This run uses the ASAP7 PDK with modified .lib files. The gates' delay, capacitance and power values were changed, so the results differ from those of the original ASAP7. The other PDK files (.lef, .gds, wire RC) are unchanged.

[config.mk]
export PLATFORM = asap7
export DESIGN_NAME = twiddle_loader_flat
export DESIGN_NICKNAME = d
export VERILOG_FILES = /design/src/rtl/fft_pkg.sv /design/src/rtl/twiddle_loader_if.sv /design/src/rtl/twiddle_rom.sv /design/src/rtl/twiddle_loader.sv /design/src/flat_wrapper.sv
export SDC_FILE = /design/constraint.sdc
export NUM_CORES = 1
export LEC_CHECK = 0
export BC_NLDM_LIB_FILES = /design/modified/asap7sc7p5t_AO_RVT_FF_nldm_211120.lib /design/modified/asap7sc7p5t_INVBUF_RVT_FF_nldm_220122.lib /design/modified/asap7sc7p5t_OA_RVT_FF_nldm_211120.lib /design/modified/asap7sc7p5t_SIMPLE_RVT_FF_nldm_211120.lib /design/modified/asap7sc7p5t_SEQ_RVT_FF_nldm_220123.lib
export BUFFER_PORTS_ARGS = -buffer_cell BUFx4_ASAP7_75t_R
export CAP_MARGIN = 10
export CORE_ASPECT_RATIO = 0.6
export CORE_MARGIN = 1
export CORE_UTILIZATION = 46
export CORNER = BC
export CTS_BUF_LIST = BUFx4_ASAP7_75t_R BUFx8_ASAP7_75t_R
export DETAILED_ROUTE_END_ITERATION = 8
export GPL_ROUTABILITY_DRIVEN = 0
export PLACE_DENSITY = 0.88
export SYNTH_ARGS = -nofsm -noshare
export SYNTH_HDL_FRONTEND = slang
export SYNTH_SLANG_ARGS = --single-unit
[constraint.sdc]
# times in ps, capacitances in fF
create_clock -name clk -period 170 [get_ports clk]
set_input_delay 34 -clock clk [delete_from_list [all_inputs] [get_ports clk]]
set_output_delay 34 -clock clk [all_outputs]
set_load 1 [all_outputs]
[src/rtl/fft_pkg.sv]
// Shared FFT definitions: loader FSM states, twiddle-table sizing and
// the radix-2 DIT exponent schedule used to address the twiddle ROM.
package fft_pkg;

  typedef enum logic [1:0] {
    IDLE  = 2'd0,
    LOAD  = 2'd1,
    DRAIN = 2'd2
  } state_t;

  // Number of butterflies per stage (and ROM entries): 2^(npoint-1).
  function automatic int fft_half(input int npoint);
    return 1 << (npoint - 1);
  endfunction

  // Total twiddle pushes for a full transform: npoint stages of HALF each.
  function automatic int fft_total(input int npoint);
    return npoint * fft_half(npoint);
  endfunction

  // Fractional bits of the Q2.(width-2) twiddle format, so +1.0 fits.
  function automatic int q_shift(input int width);
    return width - 2;
  endfunction

  // Exponent k for push index p: stage s = p / HALF, butterfly b = p mod HALF,
  // k = (b mod 2^s) * 2^(npoint-1-s).
  function automatic int twiddle_exp(input int p, input int npoint);
    int half;
    int s;
    int b;
    half = fft_half(npoint);
    s    = p / half;
    b    = p % half;
    return (b % (1 << s)) * (1 << (npoint - 1 - s));
  endfunction

endpackage

[src/rtl/twiddle_loader_if.sv]
// Streaming bus between the twiddle loader and its consumer: a one-cycle
// start request, status flags and the qualified complex weight.
interface twiddle_loader_if #(
  parameter int WIDTH = 16
);

  logic                    start;
  logic                    busy;
  logic                    done;
  logic                    dout_weight_valid;
  logic signed [WIDTH-1:0] dout_weight_real;
  logic signed [WIDTH-1:0] dout_weight_imag;

  // The loader produces the stream.
  modport master (
    input  start,
    output busy,
    output done,
    output dout_weight_valid,
    output dout_weight_real,
    output dout_weight_imag
  );

  // The consumer requests a stream and accepts every valid beat.
  modport slave (
    output start,
    input  busy,
    input  done,
    input  dout_weight_valid,
    input  dout_weight_real,
    input  dout_weight_imag
  );

endinterface

[src/rtl/twiddle_rom.sv]
// Twiddle factor ROM: HALF entries of W^k = cos(2*pi*k/N) - j*sin(2*pi*k/N)
// in Q2.(WIDTH-2), read synchronously; the read register holds when idle.
module twiddle_rom
  import fft_pkg::*;
#(
  parameter int NPOINT = 3,
  parameter int WIDTH  = 16,
  parameter int ADDR_W = (NPOINT > 1) ? NPOINT - 1 : 1
) (
  input  logic                    clk,
  input  logic                    rst_n,
  input  logic                    en,
  input  logic [ADDR_W-1:0]       addr,
  output logic signed [WIDTH-1:0] rd_real,
  output logic signed [WIDTH-1:0] rd_imag
);

  localparam int  HALF = fft_half(NPOINT);
  localparam int  Q    = q_shift(WIDTH);
  localparam real PI   = 3.14159265358979323846;

  // Scale a real value into Q format, rounding half away from zero.
  function automatic logic signed [WIDTH-1:0] to_q(input real x);
    real    scaled;
    integer v;
    scaled = x * (2.0 ** Q);
    if (scaled >= 0.0) v = $rtoi(scaled + 0.5);
    else               v = $rtoi(scaled - 0.5);
    return WIDTH'(v);
  endfunction

  generate
    if (NPOINT == 1) begin : g_const
      // A 2-point FFT only ever needs W^0, so no table or address is used.
      always_ff @(posedge clk or negedge rst_n) begin
        if (!rst_n) begin
          rd_real <= '0;
          rd_imag <= '0;
        end else if (en) begin
          rd_real <= to_q(1.0);
          rd_imag <= '0;
        end
      end
    end else begin : g_table
      logic signed [WIDTH-1:0] rom_re [HALF];
      logic signed [WIDTH-1:0] rom_im [HALF];

      for (genvar i = 0; i < HALF; i++) begin : g_entry
        assign rom_re[i] = to_q($cos(2.0 * PI * real'(i) / real'(1 << NPOINT)));
        assign rom_im[i] = to_q(-$sin(2.0 * PI * real'(i) / real'(1 << NPOINT)));
      end

      // Registered read; the output holds its last value while disabled.
      always_ff @(posedge clk or negedge rst_n) begin
        if (!rst_n) begin
          rd_real <= '0;
          rd_imag <= '0;
        end else if (en) begin
          rd_real <= rom_re[addr];
          rd_imag <= rom_im[addr];
        end
      end
    end
  endgenerate

endmodule

[src/rtl/twiddle_loader.sv]
// Twiddle loader: on start, streams the full set of radix-2 DIT twiddle
// factors (NPOINT stages x HALF butterflies) in push order, one per cycle.
module twiddle_loader
  import fft_pkg::*;
#(
  parameter int NPOINT = 3,
  parameter int WIDTH  = 16
) (
  input  logic              clk,
  input  logic              rst_n,
  twiddle_loader_if.master  bus
);

  localparam int TOTAL  = fft_total(NPOINT);
  localparam int ADDR_W = (NPOINT > 1) ? NPOINT - 1 : 1;
  localparam int P_W    = (TOTAL > 1) ? $clog2(TOTAL) : 1;
  localparam logic [P_W-1:0] P_LAST = P_W'(TOTAL - 1);

  state_t                  state;
  state_t                  next_state;
  logic [P_W-1:0]          p;
  logic [P_W-1:0]          next_p;
  logic                    valid_q;
  logic                    done_q;
  logic                    rom_en;
  logic [ADDR_W-1:0]       rom_addr;
  logic signed [WIDTH-1:0] w_re;
  logic signed [WIDTH-1:0] w_im;

  // State, push counter, and the valid/done flags aligned with the ROM read.
  always_ff @(posedge clk or negedge rst_n) begin
    if (!rst_n) begin
      state   <= IDLE;
      p       <= '0;
      valid_q <= 1'b0;
      done_q  <= 1'b0;
    end else begin
      state   <= next_state;
      p       <= next_p;
      valid_q <= (state == LOAD);
      done_q  <= (state == DRAIN);
    end
  end

  // Next state, counter advance and ROM address for the current push.
  always_comb begin
    next_state = state;
    next_p     = p;
    rom_en     = 1'b0;
    rom_addr   = '0;
    case (state)
      IDLE: begin
        if (bus.start && !done_q) begin
          next_state = LOAD;
          next_p     = '0;
        end
      end
      LOAD: begin
        rom_en   = 1'b1;
        rom_addr = ADDR_W'(twiddle_exp(int'(p), NPOINT));
        if (p == P_LAST) begin
          next_state = DRAIN;
          next_p     = '0;
        end else begin
          next_p = p + 1'b1;
        end
      end
      DRAIN: begin
        next_state = IDLE;
      end
      default: begin
        next_state = IDLE;
      end
    endcase
  end

  twiddle_rom #(
    .NPOINT (NPOINT),
    .WIDTH  (WIDTH),
    .ADDR_W (ADDR_W)
  ) u_rom (
    .clk     (clk),
    .rst_n   (rst_n),
    .en      (rom_en),
    .addr    (rom_addr),
    .rd_real (w_re),
    .rd_imag (w_im)
  );

  assign bus.busy              = (state != IDLE);
  assign bus.done              = done_q;
  assign bus.dout_weight_valid = valid_q;
  assign bus.dout_weight_real  = w_re;
  assign bus.dout_weight_imag  = w_im;

endmodule

[src/flat_wrapper.sv]
// flat-port wrapper written by rule: the top's interface ports become plain ports
module twiddle_loader_flat import fft_pkg::*;
#(
  parameter int NPOINT = 3,
  parameter int WIDTH  = 16
)
  (clk, rst_n, bus_start, bus_busy, bus_done, bus_dout_weight_valid, bus_dout_weight_real, bus_dout_weight_imag);
  twiddle_loader_if #(.WIDTH(WIDTH)) bus_i ();
  input  logic clk;
  input  logic rst_n;
  input wire logic [$bits(bus_i.start)-1:0] bus_start;
  output wire logic [$bits(bus_i.busy)-1:0] bus_busy;
  output wire logic [$bits(bus_i.done)-1:0] bus_done;
  output wire logic [$bits(bus_i.dout_weight_valid)-1:0] bus_dout_weight_valid;
  output wire logic [$bits(bus_i.dout_weight_real)-1:0] bus_dout_weight_real;
  output wire logic [$bits(bus_i.dout_weight_imag)-1:0] bus_dout_weight_imag;
  assign bus_i.start = bus_start;
  assign bus_busy = bus_i.busy;
  assign bus_done = bus_i.done;
  assign bus_dout_weight_valid = bus_i.dout_weight_valid;
  assign bus_dout_weight_real = bus_i.dout_weight_real;
  assign bus_dout_weight_imag = bus_i.dout_weight_imag;
  twiddle_loader #(.NPOINT(NPOINT), .WIDTH(WIDTH)) u_core (.clk(clk), .rst_n(rst_n), .bus(bus_i));
endmodule
[asap7_excerpts/config.mk]
# From asap7/config.mk (excerpt)
# A value set with ?= is a default, which the design's own settings replace.
export DONT_USE_CELLS          = *x1p*_ASAP7* *xp*_ASAP7*
export DONT_USE_CELLS          += SDF* ICG*
export PLACE_DENSITY ?= 0.60
export MIN_ROUTING_LAYER       ?= M2
export MIN_CLK_ROUTING_LAYER   ?= M4
export MAX_ROUTING_LAYER       ?= M7
[asap7_excerpts/tech.lef]
# From asap7/lef/asap7_tech_1x_201209.lef (excerpt)
LAYER M1
  TYPE ROUTING ;
  DIRECTION VERTICAL ;
  PITCH 0.036 ;
  WIDTH 0.018 ;
END M1
LAYER M2
  TYPE ROUTING ;
  DIRECTION HORIZONTAL ;
  WIDTH 0.018 ;
  PITCH 0.045 0.036 ;
END M2
LAYER M3
  TYPE ROUTING ;
  DIRECTION VERTICAL ;
  PITCH 0.036 ;
  WIDTH 0.018 ;
END M3
LAYER M4
  TYPE ROUTING ;
  DIRECTION HORIZONTAL ;
  PITCH 0.048 ;
  WIDTH 0.024 ;
END M4
LAYER M5
  TYPE ROUTING ;
  DIRECTION VERTICAL ;
  PITCH 0.048 ;
  WIDTH 0.024 ;
END M5
LAYER M6
  TYPE ROUTING ;
  DIRECTION HORIZONTAL ;
  PITCH 0.064 ;
  WIDTH 0.032 ;
END M6
LAYER M7
  TYPE ROUTING ;
  DIRECTION VERTICAL ;
  PITCH 0.064 ;
  WIDTH 0.032 ;
  TYPE ROUTING ;
  DIRECTION VERTICAL ;
END M7
# From asap7/lef/asap7sc7p5t_28_R_1x_220121a.lef (excerpt)
SITE asap7sc7p5t
  CLASS CORE ;
  SIZE 0.054 BY 0.270 ;
END asap7sc7p5t
[asap7_excerpts/setRC.tcl]
# From asap7/setRC.tcl (excerpt)
# kohm/um and fF/um, for estimates until the routed wires are extracted.
set_layer_rc -layer M2 -resistance 4.62311E-02 -capacitance 1.84542E-01
set_layer_rc -layer M3 -resistance 3.63251E-02 -capacitance 1.53955E-01
set_layer_rc -layer M4 -resistance 2.03083E-02 -capacitance 1.89434E-01
set_layer_rc -layer M5 -resistance 1.93005E-02 -capacitance 1.71593E-01
set_layer_rc -layer M6 -resistance 1.18619E-02 -capacitance 1.76146E-01
set_layer_rc -layer M7 -resistance 1.25311E-02 -capacitance 1.47030E-01
set_wire_rc -signal -resistance 3.23151E-02 -capacitance 1.73323E-01
set_wire_rc -clock -resistance 5.13971E-02 -capacitance 1.44549E-01
[asap7_excerpts/modified/cells.lib]
/* Modified .lib (not the original ASAP7 values) */
/* An excerpt, not the whole library; the values are the modified ones that the flow read. It holds,
   for a selection of cell families, the type with the most instances after synthesis. It also
   covers part of the worst setup path after layout. Delay tables are given for some arcs of that
   path, cut to the rows and columns near its slews and loads. The other tables are samples, cut to
   their first index points. Units and nominal conditions, the same in each file, are given once.
   Other cells, attributes and tables are omitted. */
/* /design/modified/asap7sc7p5t_AO_RVT_FF_nldm_211120.lib (modified) */
library (asap7sc7p5t_AO_RVT_FF_nldm_211120) {
  delay_model : table_lookup;
  capacitive_load_unit (1,ff);
  leakage_power_unit : "1pW";
  time_unit : "1ps";
  voltage_unit : "1V";
  nom_voltage : 0.77;
  lu_table_template (delay_template_7x7_x1) {
    variable_1 : input_net_transition;
    variable_2 : total_output_net_capacitance;
  }
  cell (AO21x1_ASAP7_75t_R) {
    area : 0.08748;
    leakage_power () {
      value : 45.9285;
    }
    pin (Y) {
      direction : output;
      function : "(A1 * A2) + (B)";
      max_capacitance : 46.08;
      timing () {
        related_pin : "A1";
        timing_sense : positive_unate;
        timing_type : combinational;
        cell_rise (delay_template_7x7_x1) {
          index_1 ("5, 10");
          index_2 ("0.72, 1.44, 2.88");
          values ( \
            "15.751, 18.6568, 23.8614", \
            "16.8726, 19.783, 24.9807" \
          );
        }
      }
    }
    pin (A1) {
      direction : input;
      capacitance : 0.81221;
    }
    pin (A2) {
      direction : input;
      capacitance : 0.830767;
    }
    pin (B) {
      direction : input;
      capacitance : 0.831147;
    }
  }
}
/* /design/modified/asap7sc7p5t_INVBUF_RVT_FF_nldm_220122.lib (modified) */
library (asap7sc7p5t_INVBUF_RVT_FF_nldm_211120) {
  lu_table_template (delay_template_7x7_x1) {
    variable_1 : input_net_transition;
    variable_2 : total_output_net_capacitance;
  }
  power_lut_template (power_template_7x7_x1) {
    variable_1 : input_transition_time;
    variable_2 : total_output_net_capacitance;
  }
  cell (BUFx2_ASAP7_75t_R) {
    area : 0.0729;
    leakage_power () {
      value : 50.4476;
    }
    pin (Y) {
      direction : output;
      function : "A";
      max_capacitance : 92.16;
      internal_power () {
        related_pin : "A";
        rise_power (power_template_7x7_x1) {
          index_1 ("5, 10, 20");
          index_2 ("1.44, 2.88, 5.76");
          values ( \
            "0.346973, 0.362807, 0.379613", \
            "0.336587, 0.350375, 0.366374", \
            "0.327769, 0.337402, 0.345972" \
          );
        }
      }
    }
    pin (A) {
      direction : input;
      capacitance : 0.605894;
    }
  }
  cell (BUFx4_ASAP7_75t_R) {
    area : 0.10206;
    pin (Y) {
      direction : output;
      function : "A";
      max_capacitance : 184.32;
      timing () {
        related_pin : "A";
        timing_sense : positive_unate;
        timing_type : combinational;
        cell_rise (delay_template_7x7_x1) {
          index_1 ("20, 40");
          index_2 ("2.88, 5.76");
          values ( \
            "21.0267, 23.4867", \
            "25.8431, 28.3427" \
          );
        }
      }
    }
    pin (A) {
      direction : input;
      capacitance : 0.611064;
    }
  }
  cell (INVx1_ASAP7_75t_R) {
    area : 0.04374;
    leakage_power () {
      value : 22.8313;
    }
    pin (Y) {
      direction : output;
      function : "!A";
      max_capacitance : 46.08;
      internal_power () {
        related_pin : "A";
        rise_power (power_template_7x7_x1) {
          index_1 ("5, 10, 20");
          index_2 ("0.72, 1.44");
          values ( \
            "0.207632, 0.213841", \
            "0.199914, 0.203651", \
            "0.20261, 0.20407" \
          );
        }
      }
    }
    pin (A) {
      direction : input;
      capacitance : 0.752088;
    }
  }
  cell (INVx2_ASAP7_75t_R) {
    area : 0.05832;
    pin (Y) {
      direction : output;
      function : "!A";
      max_capacitance : 92.16;
      timing () {
        related_pin : "A";
        timing_sense : negative_unate;
        timing_type : combinational;
        cell_rise (delay_template_7x7_x1) {
          index_1 ("20, 40, 80");
          index_2 ("5.76, 11.52");
          values ( \
            "18.0563, 26.7545", \
            "24.1225, 34.5915", \
            "32.4137, 46.5775" \
          );
        }
      }
    }
    pin (A) {
      direction : input;
      capacitance : 1.4525;
    }
  }
}
/* /design/modified/asap7sc7p5t_OA_RVT_FF_nldm_211120.lib (modified) */
library (asap7sc7p5t_OA_RVT_FF_nldm_211120) {
  lu_table_template (delay_template_7x7_x1) {
    variable_1 : input_net_transition;
    variable_2 : total_output_net_capacitance;
  }
  cell (OA21x2_ASAP7_75t_R) {
    area : 0.10206;
    leakage_power () {
      value : 66.3001;
    }
    pin (Y) {
      direction : output;
      function : "(A1 * B) + (A2 * B)";
      max_capacitance : 92.16;
      timing () {
        related_pin : "A1";
        timing_sense : positive_unate;
        timing_type : combinational;
        cell_rise (delay_template_7x7_x1) {
          index_1 ("5, 10, 20");
          index_2 ("1.44, 2.88");
          values ( \
            "17.2003, 19.9833", \
            "18.8075, 21.5912", \
            "21.8889, 24.6439" \
          );
        }
      }
    }
    pin (A1) {
      direction : input;
      capacitance : 0.766763;
    }
    pin (A2) {
      direction : input;
      capacitance : 0.804128;
    }
    pin (B) {
      direction : input;
      capacitance : 0.789038;
    }
  }
}
/* /design/modified/asap7sc7p5t_SIMPLE_RVT_FF_nldm_211120.lib (modified) */
library (asap7sc7p5t_SIMPLE_RVT_FF_nldm_250407) {
  lu_table_template (delay_template_7x7) {
    variable_1 : input_net_transition;
    variable_2 : total_output_net_capacitance;
  }
  cell (AND4x1_ASAP7_75t_R) {
    area : 0.10206;
    cell_leakage_power : 34.0754;
    leakage_power () {
      value : 34.0754;
    }
    pin (Y) {
      direction : output;
      function : "(A * B * C * D)";
      max_capacitance : 46.08;
      timing () {
        related_pin : "A";
        timing_sense : positive_unate;
        timing_type : combinational;
        cell_rise (delay_template_7x7) {
          index_1 ("5, 10, 20");
          index_2 ("0.72, 1.44, 2.88");
          values ( \
            "17.5116, 20.166, 24.622", \
            "18.5765, 21.2298, 25.6746", \
            "20.9605, 23.6017, 28.033" \
          );
        }
      }
    }
    pin (A) {
      direction : input;
      capacitance : 0.907474;
    }
    pin (B) {
      direction : input;
      capacitance : 0.847125;
    }
    pin (C) {
      direction : input;
      capacitance : 0.844713;
    }
    pin (D) {
      direction : input;
      capacitance : 0.869477;
    }
  }
  cell (NAND2x1_ASAP7_75t_R) {
    area : 0.08748;
    cell_leakage_power : 41.623;
    leakage_power () {
      value : 41.623;
    }
    pin (Y) {
      direction : output;
      function : "(!A) + (!B)";
      max_capacitance : 46.08;
      timing () {
        related_pin : "A";
        timing_sense : negative_unate;
        timing_type : combinational;
        cell_rise (delay_template_7x7) {
          index_1 ("5, 10");
          index_2 ("0.72, 1.44, 2.88");
          values ( \
            "8.45288, 10.6353, 14.8777", \
            "10.2394, 12.4349, 16.7062" \
          );
        }
      }
    }
    pin (A) {
      direction : input;
      capacitance : 1.61847;
    }
    pin (B) {
      direction : input;
      capacitance : 1.62082;
    }
  }
  cell (NOR2x1_ASAP7_75t_R) {
    area : 0.08748;
    cell_leakage_power : 35.7809;
    leakage_power () {
      value : 35.7809;
    }
    pin (Y) {
      direction : output;
      function : "(!A * !B)";
      max_capacitance : 46.08;
      timing () {
        related_pin : "A";
        timing_sense : negative_unate;
        timing_type : combinational;
        cell_rise (delay_template_7x7) {
          index_1 ("5, 10");
          index_2 ("0.72, 1.44, 2.88");
          values ( \
            "8.51189, 10.8817, 15.5169", \
            "10.0408, 12.4863, 17.1446" \
          );
        }
      }
    }
    pin (A) {
      direction : input;
      capacitance : 1.39448;
    }
    pin (B) {
      direction : input;
      capacitance : 1.41336;
    }
  }
  cell (OR3x1_ASAP7_75t_R) {
    area : 0.08748;
    cell_leakage_power : 51.6928;
    leakage_power () {
      value : 51.6928;
    }
    pin (Y) {
      direction : output;
      function : "(A) + (B) + (C)";
      max_capacitance : 46.08;
      timing () {
        related_pin : "A";
        timing_sense : positive_unate;
        timing_type : combinational;
        cell_rise (delay_template_7x7) {
          index_1 ("5, 10");
          index_2 ("0.72, 1.44");
          values ( \
            "16.3763, 19.7884", \
            "18.6832, 22.0997" \
          );
        }
      }
    }
    pin (A) {
      direction : input;
      capacitance : 0.908636;
    }
    pin (B) {
      direction : input;
      capacitance : 0.85233;
    }
    pin (C) {
      direction : input;
      capacitance : 0.898313;
    }
  }
  cell (TIEHIx1_ASAP7_75t_R) {
    area : 0.04374;
    cell_leakage_power : 0.657283;
    leakage_power () {
      value : 0.657283;
    }
    pin (H) {
      direction : output;
      function : "1";
    }
  }
  cell (XNOR2x1_ASAP7_75t_R) {
    area : 0.17496;
    cell_leakage_power : 85.5303;
    leakage_power () {
      value : 85.5303;
    }
    pin (Y) {
      direction : output;
      function : "(A * B) + (!A * !B)";
      max_capacitance : 46.08;
      timing () {
        related_pin : "A";
        timing_sense : non_unate;
        timing_type : combinational;
        cell_rise (delay_template_7x7) {
          index_1 ("5, 10, 20");
          index_2 ("0.72, 1.44");
          values ( \
            "8.30301, 10.5216", \
            "10.0593, 12.2361", \
            "12.8325, 15.531" \
          );
        }
      }
    }
    pin (A) {
      direction : input;
      capacitance : 2.53864;
    }
    pin (B) {
      direction : input;
      capacitance : 2.56585;
    }
  }
}
/* /design/modified/asap7sc7p5t_SEQ_RVT_FF_nldm_220123.lib (modified) */
library (asap7sc7p5t_SEQ_RVT_FF_nldm_220123) {
  lu_table_template (delay_template_7x7) {
    variable_1 : input_net_transition;
    variable_2 : total_output_net_capacitance;
  }
  power_lut_template (passive_power_template_7x1) {
    variable_1 : input_transition_time;
  }
  cell (DFFASRHQNx1_ASAP7_75t_R) {
    area : 0.37908;
    leakage_power () {
      value : 186.858;
    }
    pin (QN) {
      direction : output;
      function : "IQN";
      max_capacitance : 46.08;
      timing () {
        related_pin : "CLK";
        timing_sense : non_unate;
        timing_type : rising_edge;
        cell_fall (delay_template_7x7) {
          index_1 ("10, 20, 40");
          index_2 ("1.44, 2.88");
          values ( \
            "51.213, 58.9193", \
            "54.6242, 62.3409", \
            "59.6833, 67.3888" \
          );
        }
      }
    }
    pin (CLK) {
      direction : input;
      capacitance : 0.52831;
      internal_power () {
        when : "(!D * !RESETN * !SETN * !QN)";
        rise_power (passive_power_template_7x1) {
          index_1 ("5, 10");
          values ( \
            "0.31443, 0.30988" \
          );
        }
      }
    }
    pin (D) {
      direction : input;
      capacitance : 0.6546;
    }
    pin (RESETN) {
      direction : input;
      capacitance : 0.843054;
    }
    pin (SETN) {
      direction : input;
      capacitance : 1.22268;
    }
    ff (IQN,IQNN) {
      clear : "!SETN";
      clocked_on : "CLK";
      next_state : "!D";
      preset : "!RESETN";
    }
  }
}
# results with the modified .lib
; ---- Yosys cells after proc, flatten, opt, wreduce, memory -nomap -nowiden
; Index checks and enable logic that the tools add are counted.
[op_classes]
addsub = 2
reduce_logical = 7
multipliers = 1
n_eq_ne = 5
muxes = 14
shifts = 2
order_cmp = 1
bitwise = 1
div_mod_pow = 1
[ops]
columns = operator, count
row1 = $bmux 16 s2, 2
row2 = $mux 16, 4
row3 = $mod 3x32->32, 1
row4 = $mul 32x32->2, 1
row5 = $shl 1x2->32 const A, 1
row6 = $shl 1x32->32 const A, 1
row7 = $mux 4, 2
row8 = $pmux 4 s2, 1
row9 = $mux 2, 3
row10 = $add 4x1->4 const B, 1
row11 = $eq 4x4->1 const B, 1
row12 = $pmux 2 s2, 1
row13 = $reduce_and 2->1, 2
row14 = $reduce_bool 2->1, 2
row15 = $ge 3x3->1 const B, 1
row16 = $not 2->3, 1
row17 = $sub 2x2->3 const A, 1
row18 = $eq 2x1->1 const B, 1
row19 = $eq 2x2->1 const B, 1
row20 = $logic_not 2->1, 1
row21 = $ne 2x1->1 const B, 1
row22 = $ne 2x2->1 const B, 1
row23 = $logic_and 1x1->1, 1
row24 = $logic_not 1->1, 1
row25 = $mux 1, 1
[totals]
latchBits = 0
reg_bits = 40
elab_cells = 40
n_memories = 0
ram_bits = 0
inputBits = 3
out_inout_bits = 35
rom_bits = 0

; ---- Longest topological paths before layout
[logic_depth]
depth_word = 8
ltp_mapped = 4
ltp_nobuf = 4

; ---- By module
; From an unflattened synthesis, not the netlist that was laid out.
[unflattened]
hier_cells = 96
hier_area_um2 = 11.941
[modules_own_cells]
columns = mod, seq_area_each_um2, area_each_um2, cells_per_inst, n_inst
row1 = twiddle_loader, 3.033, 6.430, 43, 1
row2 = twiddle_rom, 1.895, 5.511, 53, 1

; ---- Worst setup path before layout
; Ideal clock, no wire load.
[synth_timing]
kind = register -> register
startpoint = register u_core.state[0]
endpoint = register u_core.p[1]
required_time_ps = 151.6
n_path_buf = 0
period_less_slack_ps = 173.4
path_slack_ps = -3.4
path_stages_with_launch = 5
setup_time_ps = 18.4
t_arrival_ps = 155.0
path_cell_list = DFFASRHQNx1 -> INVx6 -> NAND2x2 -> INVx6 -> AO221x2
[synth_via]
elab_chain_cells = 3
word_cells_on_any_way = 6
cone_classes = eq/ne: 2 / mux: 1 / reduce/logical: 3
[synth_lines]
columns = item, line
row1 = start: declaration, twiddle_loader.sv:19  ; state_t state;
row2 = start signal: assignment, twiddle_loader.sv:38  ; state <= next_state;
row3 = $eq 2x1->1 or $logic_not 2->1 (tied branches), twiddle_loader.sv:51  ; case (state)
row4 = $reduce_bool 2->1 (no source line) or $ne 2x1->1 (tied branches), --
row5 = $reduce_and 2->1 (no source line), --
row6 = end signal: assignment, twiddle_loader.sv:39  ; p <= next_p;
row7 = end: declaration, twiddle_loader.sv:21  ; logic [P_W-1:0] p;
; Parallel ways exist; a longest one is shown, timed or not.
; A chain may end at the register's enable or synchronous reset.

; ---- Final worst setup path
[layout_timing]
startpoint = register u_core.u_rom.rd_real[0]
endpoint = output bus_dout_weight_real[0]
[layout_rtl]
columns = item, line
row1 = start: declaration, twiddle_rom.sv:14  ; output logic signed [WIDTH-1:0] rd_real,
row2 = start signal: assignment, twiddle_rom.sv:59  ; rd_real <= rom_re[addr];
row3 = end: declaration, flat_wrapper.sv:15  ; output wire logic [$bits(bus_i.dout_weight_real)-1:0] bus_dout_weight_real;
; No word-level cell between the ends.

; ---- The excerpt's cells in the synthesized netlist
[synth_cell_usage]
columns = cell, count, area_um2
row1 = BUFx2, 28, 2.041
row2 = DFFASRHQNx1, 13, 4.928
row3 = INVx1, 12, 0.525
row4 = AND4x1, 4, 0.408
row5 = AO21x1, 4, 0.350
row6 = OA21x2, 3, 0.306
row7 = NAND2x1, 2, 0.175
row8 = OR3x1, 2, 0.175
row9 = XNOR2x1, 1, 0.175
row10 = NOR2x1, 1, 0.087
row11 = TIEHIx1, 1, 0.044
row12 = other types (16), 23, 3.062
row13 = total, 94, 12.276

; ---- Slew, load and delay along the final worst setup path
; Loads are pin plus wire capacitance. Wire resistance can move a delay away from a plain table lookup.
[layout_launch]
kind = register -> output
launch_clk_at_ps = 33.8
[layout_arcs]
columns = cell, pins, edge_in_out, wire_delay_in_ps, in_slew_ps, fanout, load_cap_fF, arc_delay_ps, t_out_ps
row1 = DFFASRHQNx1, CLK->QN, rise->fall, 0.0, 12.5, 1, 1.69, 53.3, 87.2
row2 = INVx2, A->Y, fall->rise, 0.2, 25.3, 11, 7.43, 22.0, 109.3
row3 = BUFx4, A->Y, rise->rise, 0.8, 31.6, 1, 1.16, 22.3, 132.4
[layout_path_end]
t_arrival_ps = 132.5
required_time_ps = 136.0
path_slack_ps = 3.5

# results with the modified .lib
==> summary.md <==
| Metric | Value |
|---|---|
| Status | completed |
| M3 WL | 127 um |
| Fraction of power spent switching nets | 32.3% |
| CTS tree | built |
| Register area share after synthesis | 40.1% |
| Row cnt | 14 |
| Largest family of logic cells by synthesized area | buffers and inverters |
| Highest routed layer | M5 |
| Crit path DAT | 133 ps |
| DIE HEIGHT | 6.00 um |
| Max Cap Viol | 0 |
| Max_slew headroom | roughly 85% |
| Type of the worst min-delay path | in2async |
| Area Growth Syn to Fin | 40.0% |
| Max Freq | 6000 MHz |
| Starting Density | 48.9% |
| Final setup viols | 0 |
| Worst vdd ir | 9970 uV |
| Pins Over Slew Limit | 0 |
| Most frequent cells in the layout | BUFx4, BUFx3, DFFASRHQNx1, TIEHIx1, INVx1 |
| Internal | ~0.00075 W |
| Wirelength, routed | 269 um |
| Final Cell Area | around 17 sq um |
| Layout Skew | approximately 1.8 ps |
| Syn avg cell area | 0.131 sq um |
| Crit path kind | reg2out |
| Slowest stage cell, crit path | DFFASRHQNx1 |
| Post-route insts no fill | 164 |
| Drt initial violations | 31 |
| Yosys reg bits | 13 |
| CP startpoint | u_core.u_rom.rd_real[0]$_DFFE_PN0P_ |
| Post-synthesis compound-gate area fraction | ~18% |
| Most common cell after layout, fill and taps aside | BUFx4 |
| Syn Std Cell Area | approximately 12 sq um |
| Cell Area, Placed | about 15 sq um |
| Top delay family on crit path | flip-flops |
| Setup_tns | 0 ps |
| TritonCTS Buffers | 3 |
| CTS H-tree depth | 1 |
| Synth warnings | 1 |
| Crit-path max FO | 11 |
| WHS | 3.99 ps |
| Post-synthesis simple-gate area fraction | 14.3% |
| Number of library cell types mapped by synthesis | 27 |
| M4 WL | 32 um |
| Later-pin clock latency in the skew report | 34 ps |
| # placed instances | between 100 and 150 |
| Hold Vio Cnt, Final | 0 |
| Synthesized instance count | 94 |
| Pleak | 6.69 nW |
| Switching power total | 0.000359 W |
| Period utilization | 98.0% |
| Fillers | 97 |
| Antenna viol nets, final | 0 |
| Pre-antenna DRT Iters | 4 |
| PD cells | approximately 65000 nW/um^2 |
| Worst-path clk slew | 13 ps |
| Root Buffer | BUFx4 |
| Final net count | 140 |
| CP Buf/Inv Count | 2 |
| CP Capture Type | output port |
| Via/cell ratio | 5.70 |
| Boundary Pins | 38 |
| Adder-Cell Fraction of Synth Area | 0% |
| Ys async rst share | 100% |
| HPWL after DPL | 196 um |
| Overall power | 0.00111 W |
| GR Util All Layers | ~6.1% |
| Critical path cell sequence | INVx2 -> BUFx4 |
| Vias in the first global route | 843 |
| Xor/xnor share of the synthesized area | 1.43% |
| Die Wd | 8.67 um |
| CTS Sinks | 13 |
| Crit path time final | 167 ps |
| Ys flop type | DFFASRHQNx1 |
| Vias after detailed routing | 934 |
| Core ar. | 25.1 sq um |
| Logic pwr share | 73.1% |
| Critical path's largest stage delay | 53 ps |
| # DRC | 0 |
| Slew of the pin with the lowest slew margin | 48.8 ps |
| Global route total overflow | 0 |
| R2r startpoint | u_core.state[1]$_DFFE_PN0P_ |
| Diodes inserted | 0 |
| Startpoint type of the worst setup path | register |
| WP data required | about 140 ps |
| Largest net degree at the start of global routing | 14 |
| Routed length on M2 | roughly 86 um |
| Share of layout cells above drive strength 1 | approximately 56% |
| PortBufs | 32 |
| Routed WL per cell | approximately 1.6 um |
| Sequential share of power | 15.6% |
| Die area | 52.0 sq um |
| First-pass GRT wire length | roughly 400 um |
| Clock Tree Buf Depth | 2 |
| Clock group share of total power | 11.3% |
[through the flow]
| stage | util (%) | worst slack, ps |
|---|---|---|
| global route | 68.5 | -1.13 |
| floorplan | - | -3.24 |
| global placement | 61.3 | 5.96 |
| finish | 68.5 | 3.47 |
| CTS | 64.6 | -0.367 |
| detailed placement | 61.3 | 3.54 |
[cell usage after synthesis, types with 2 or more instances]
cell type,count,area share (%)
BUFx2,28,17
DFFASRHQNx1,13,40
INVx1,12,4.3
AND4x1,4,3.3
AO21x1,4,2.9
AND2x2,3,2.1
OA21x2,3,2.5
AND3x1,2,1.4
AND5x1,2,1.9
AO211x2,2,3.8
BUFx6f,2,2.4
INVx6,2,1.9
NAND2x1,2,1.4
OR3x1,2,1.4
[flip-flops by register name, indices dropped and copies added, names as in the netlist]
name	count
u_core.p	4
u_core.u_rom.rd_real	4
u_core.state	2
u_core.bus.done	1
u_core.bus.dout_weight_valid	1
u_core.u_rom.rd_imag	1
[power by group through the flow]
| stage | sequential [W] | clock [W] | combinational (W) |
|---|---|---|---|
| finish | 0.000173 | 0.000126 | 0.000812 |
| global route | 0.000175 | 0.000131 | 0.000833 |
| CTS | 0.000173 | 0.000127 | 0.000705 |
| detailed placement | 0.000175 | 0 | 0.000687 |
| global placement | 0.000174 | 0 | 0.000680 |
| floorplan | 0.000191 | 0 | 0.000473 |
[layout make-up]
type                    instances  area [sq um]  area share [%]
repair inverters                1        0.0875           0.509
clock buffers                   4         0.408            2.37
repair buffers                 51          5.13            29.9
well taps                      28         0.816            4.75
inverters                      14         0.787            4.58
tie cells                      18         0.787            4.58
flip-flops and latches         13          4.93            28.7
multi-input cells              35          4.24            24.7
[what timing repair did]
item | 4_1_cts | 5_1_grt
hold endpoints to repair | 13 | 0
resized for setup | 6 | 4
pin swaps | 0 | 2
endpoints found under the setup margin | 20 | 3
setup buffers | 2 | 9
hold buffers | 1 | 0
cloned | 0 | 1
[metal layers]
| layer | global-route usage, % | vias up |
|---|---|---|
| M1 | - | 345 |
| M3 | 12.0 | 93 |
| M6 | 0 | 0 |
| M2 | 11.7 | 464 |
| M4 | 2.42 | 32 |
| M7 | 0 | - |
| M5 | 4.04 | 0 |
[final timing paths]
path | end | slack, ps | cells after the start
max | bus_dout_weight_real[0] | 3 | 2
min | u_core.u_rom.rd_real[14]$_DFFE_PN0P_ | 4 | 2
max reg2reg | u_core.p[1]$_DFFE_PN0P_ | 4 | 5
min reg2reg | u_core.bus.done$_DFF_PN0_ | 67 | 2
max in group asynchronous | u_core.u_rom.rd_real[13]$_DFFE_PN0P_ | 151 | 2
min in group clk | u_core.state[0]$_DFFE_PN0P_ | 22 | 3
[kinds of logic (layout without fill, tap and decap cells)]
| group | count (synthesis) | after routing |
|---|---|---|
| other | 2 | 18 |
| buffers and inverters | 44 | 70 |
| and+or+nand+nor | 18 | 18 |
| xor gates and xnor gates | 1 | 1 |
| DFF | 13 | 13 |
| AOI/OAI and AO/OA | 16 | 16 |
No activity file was read; power rests on OpenSTA's default activity.
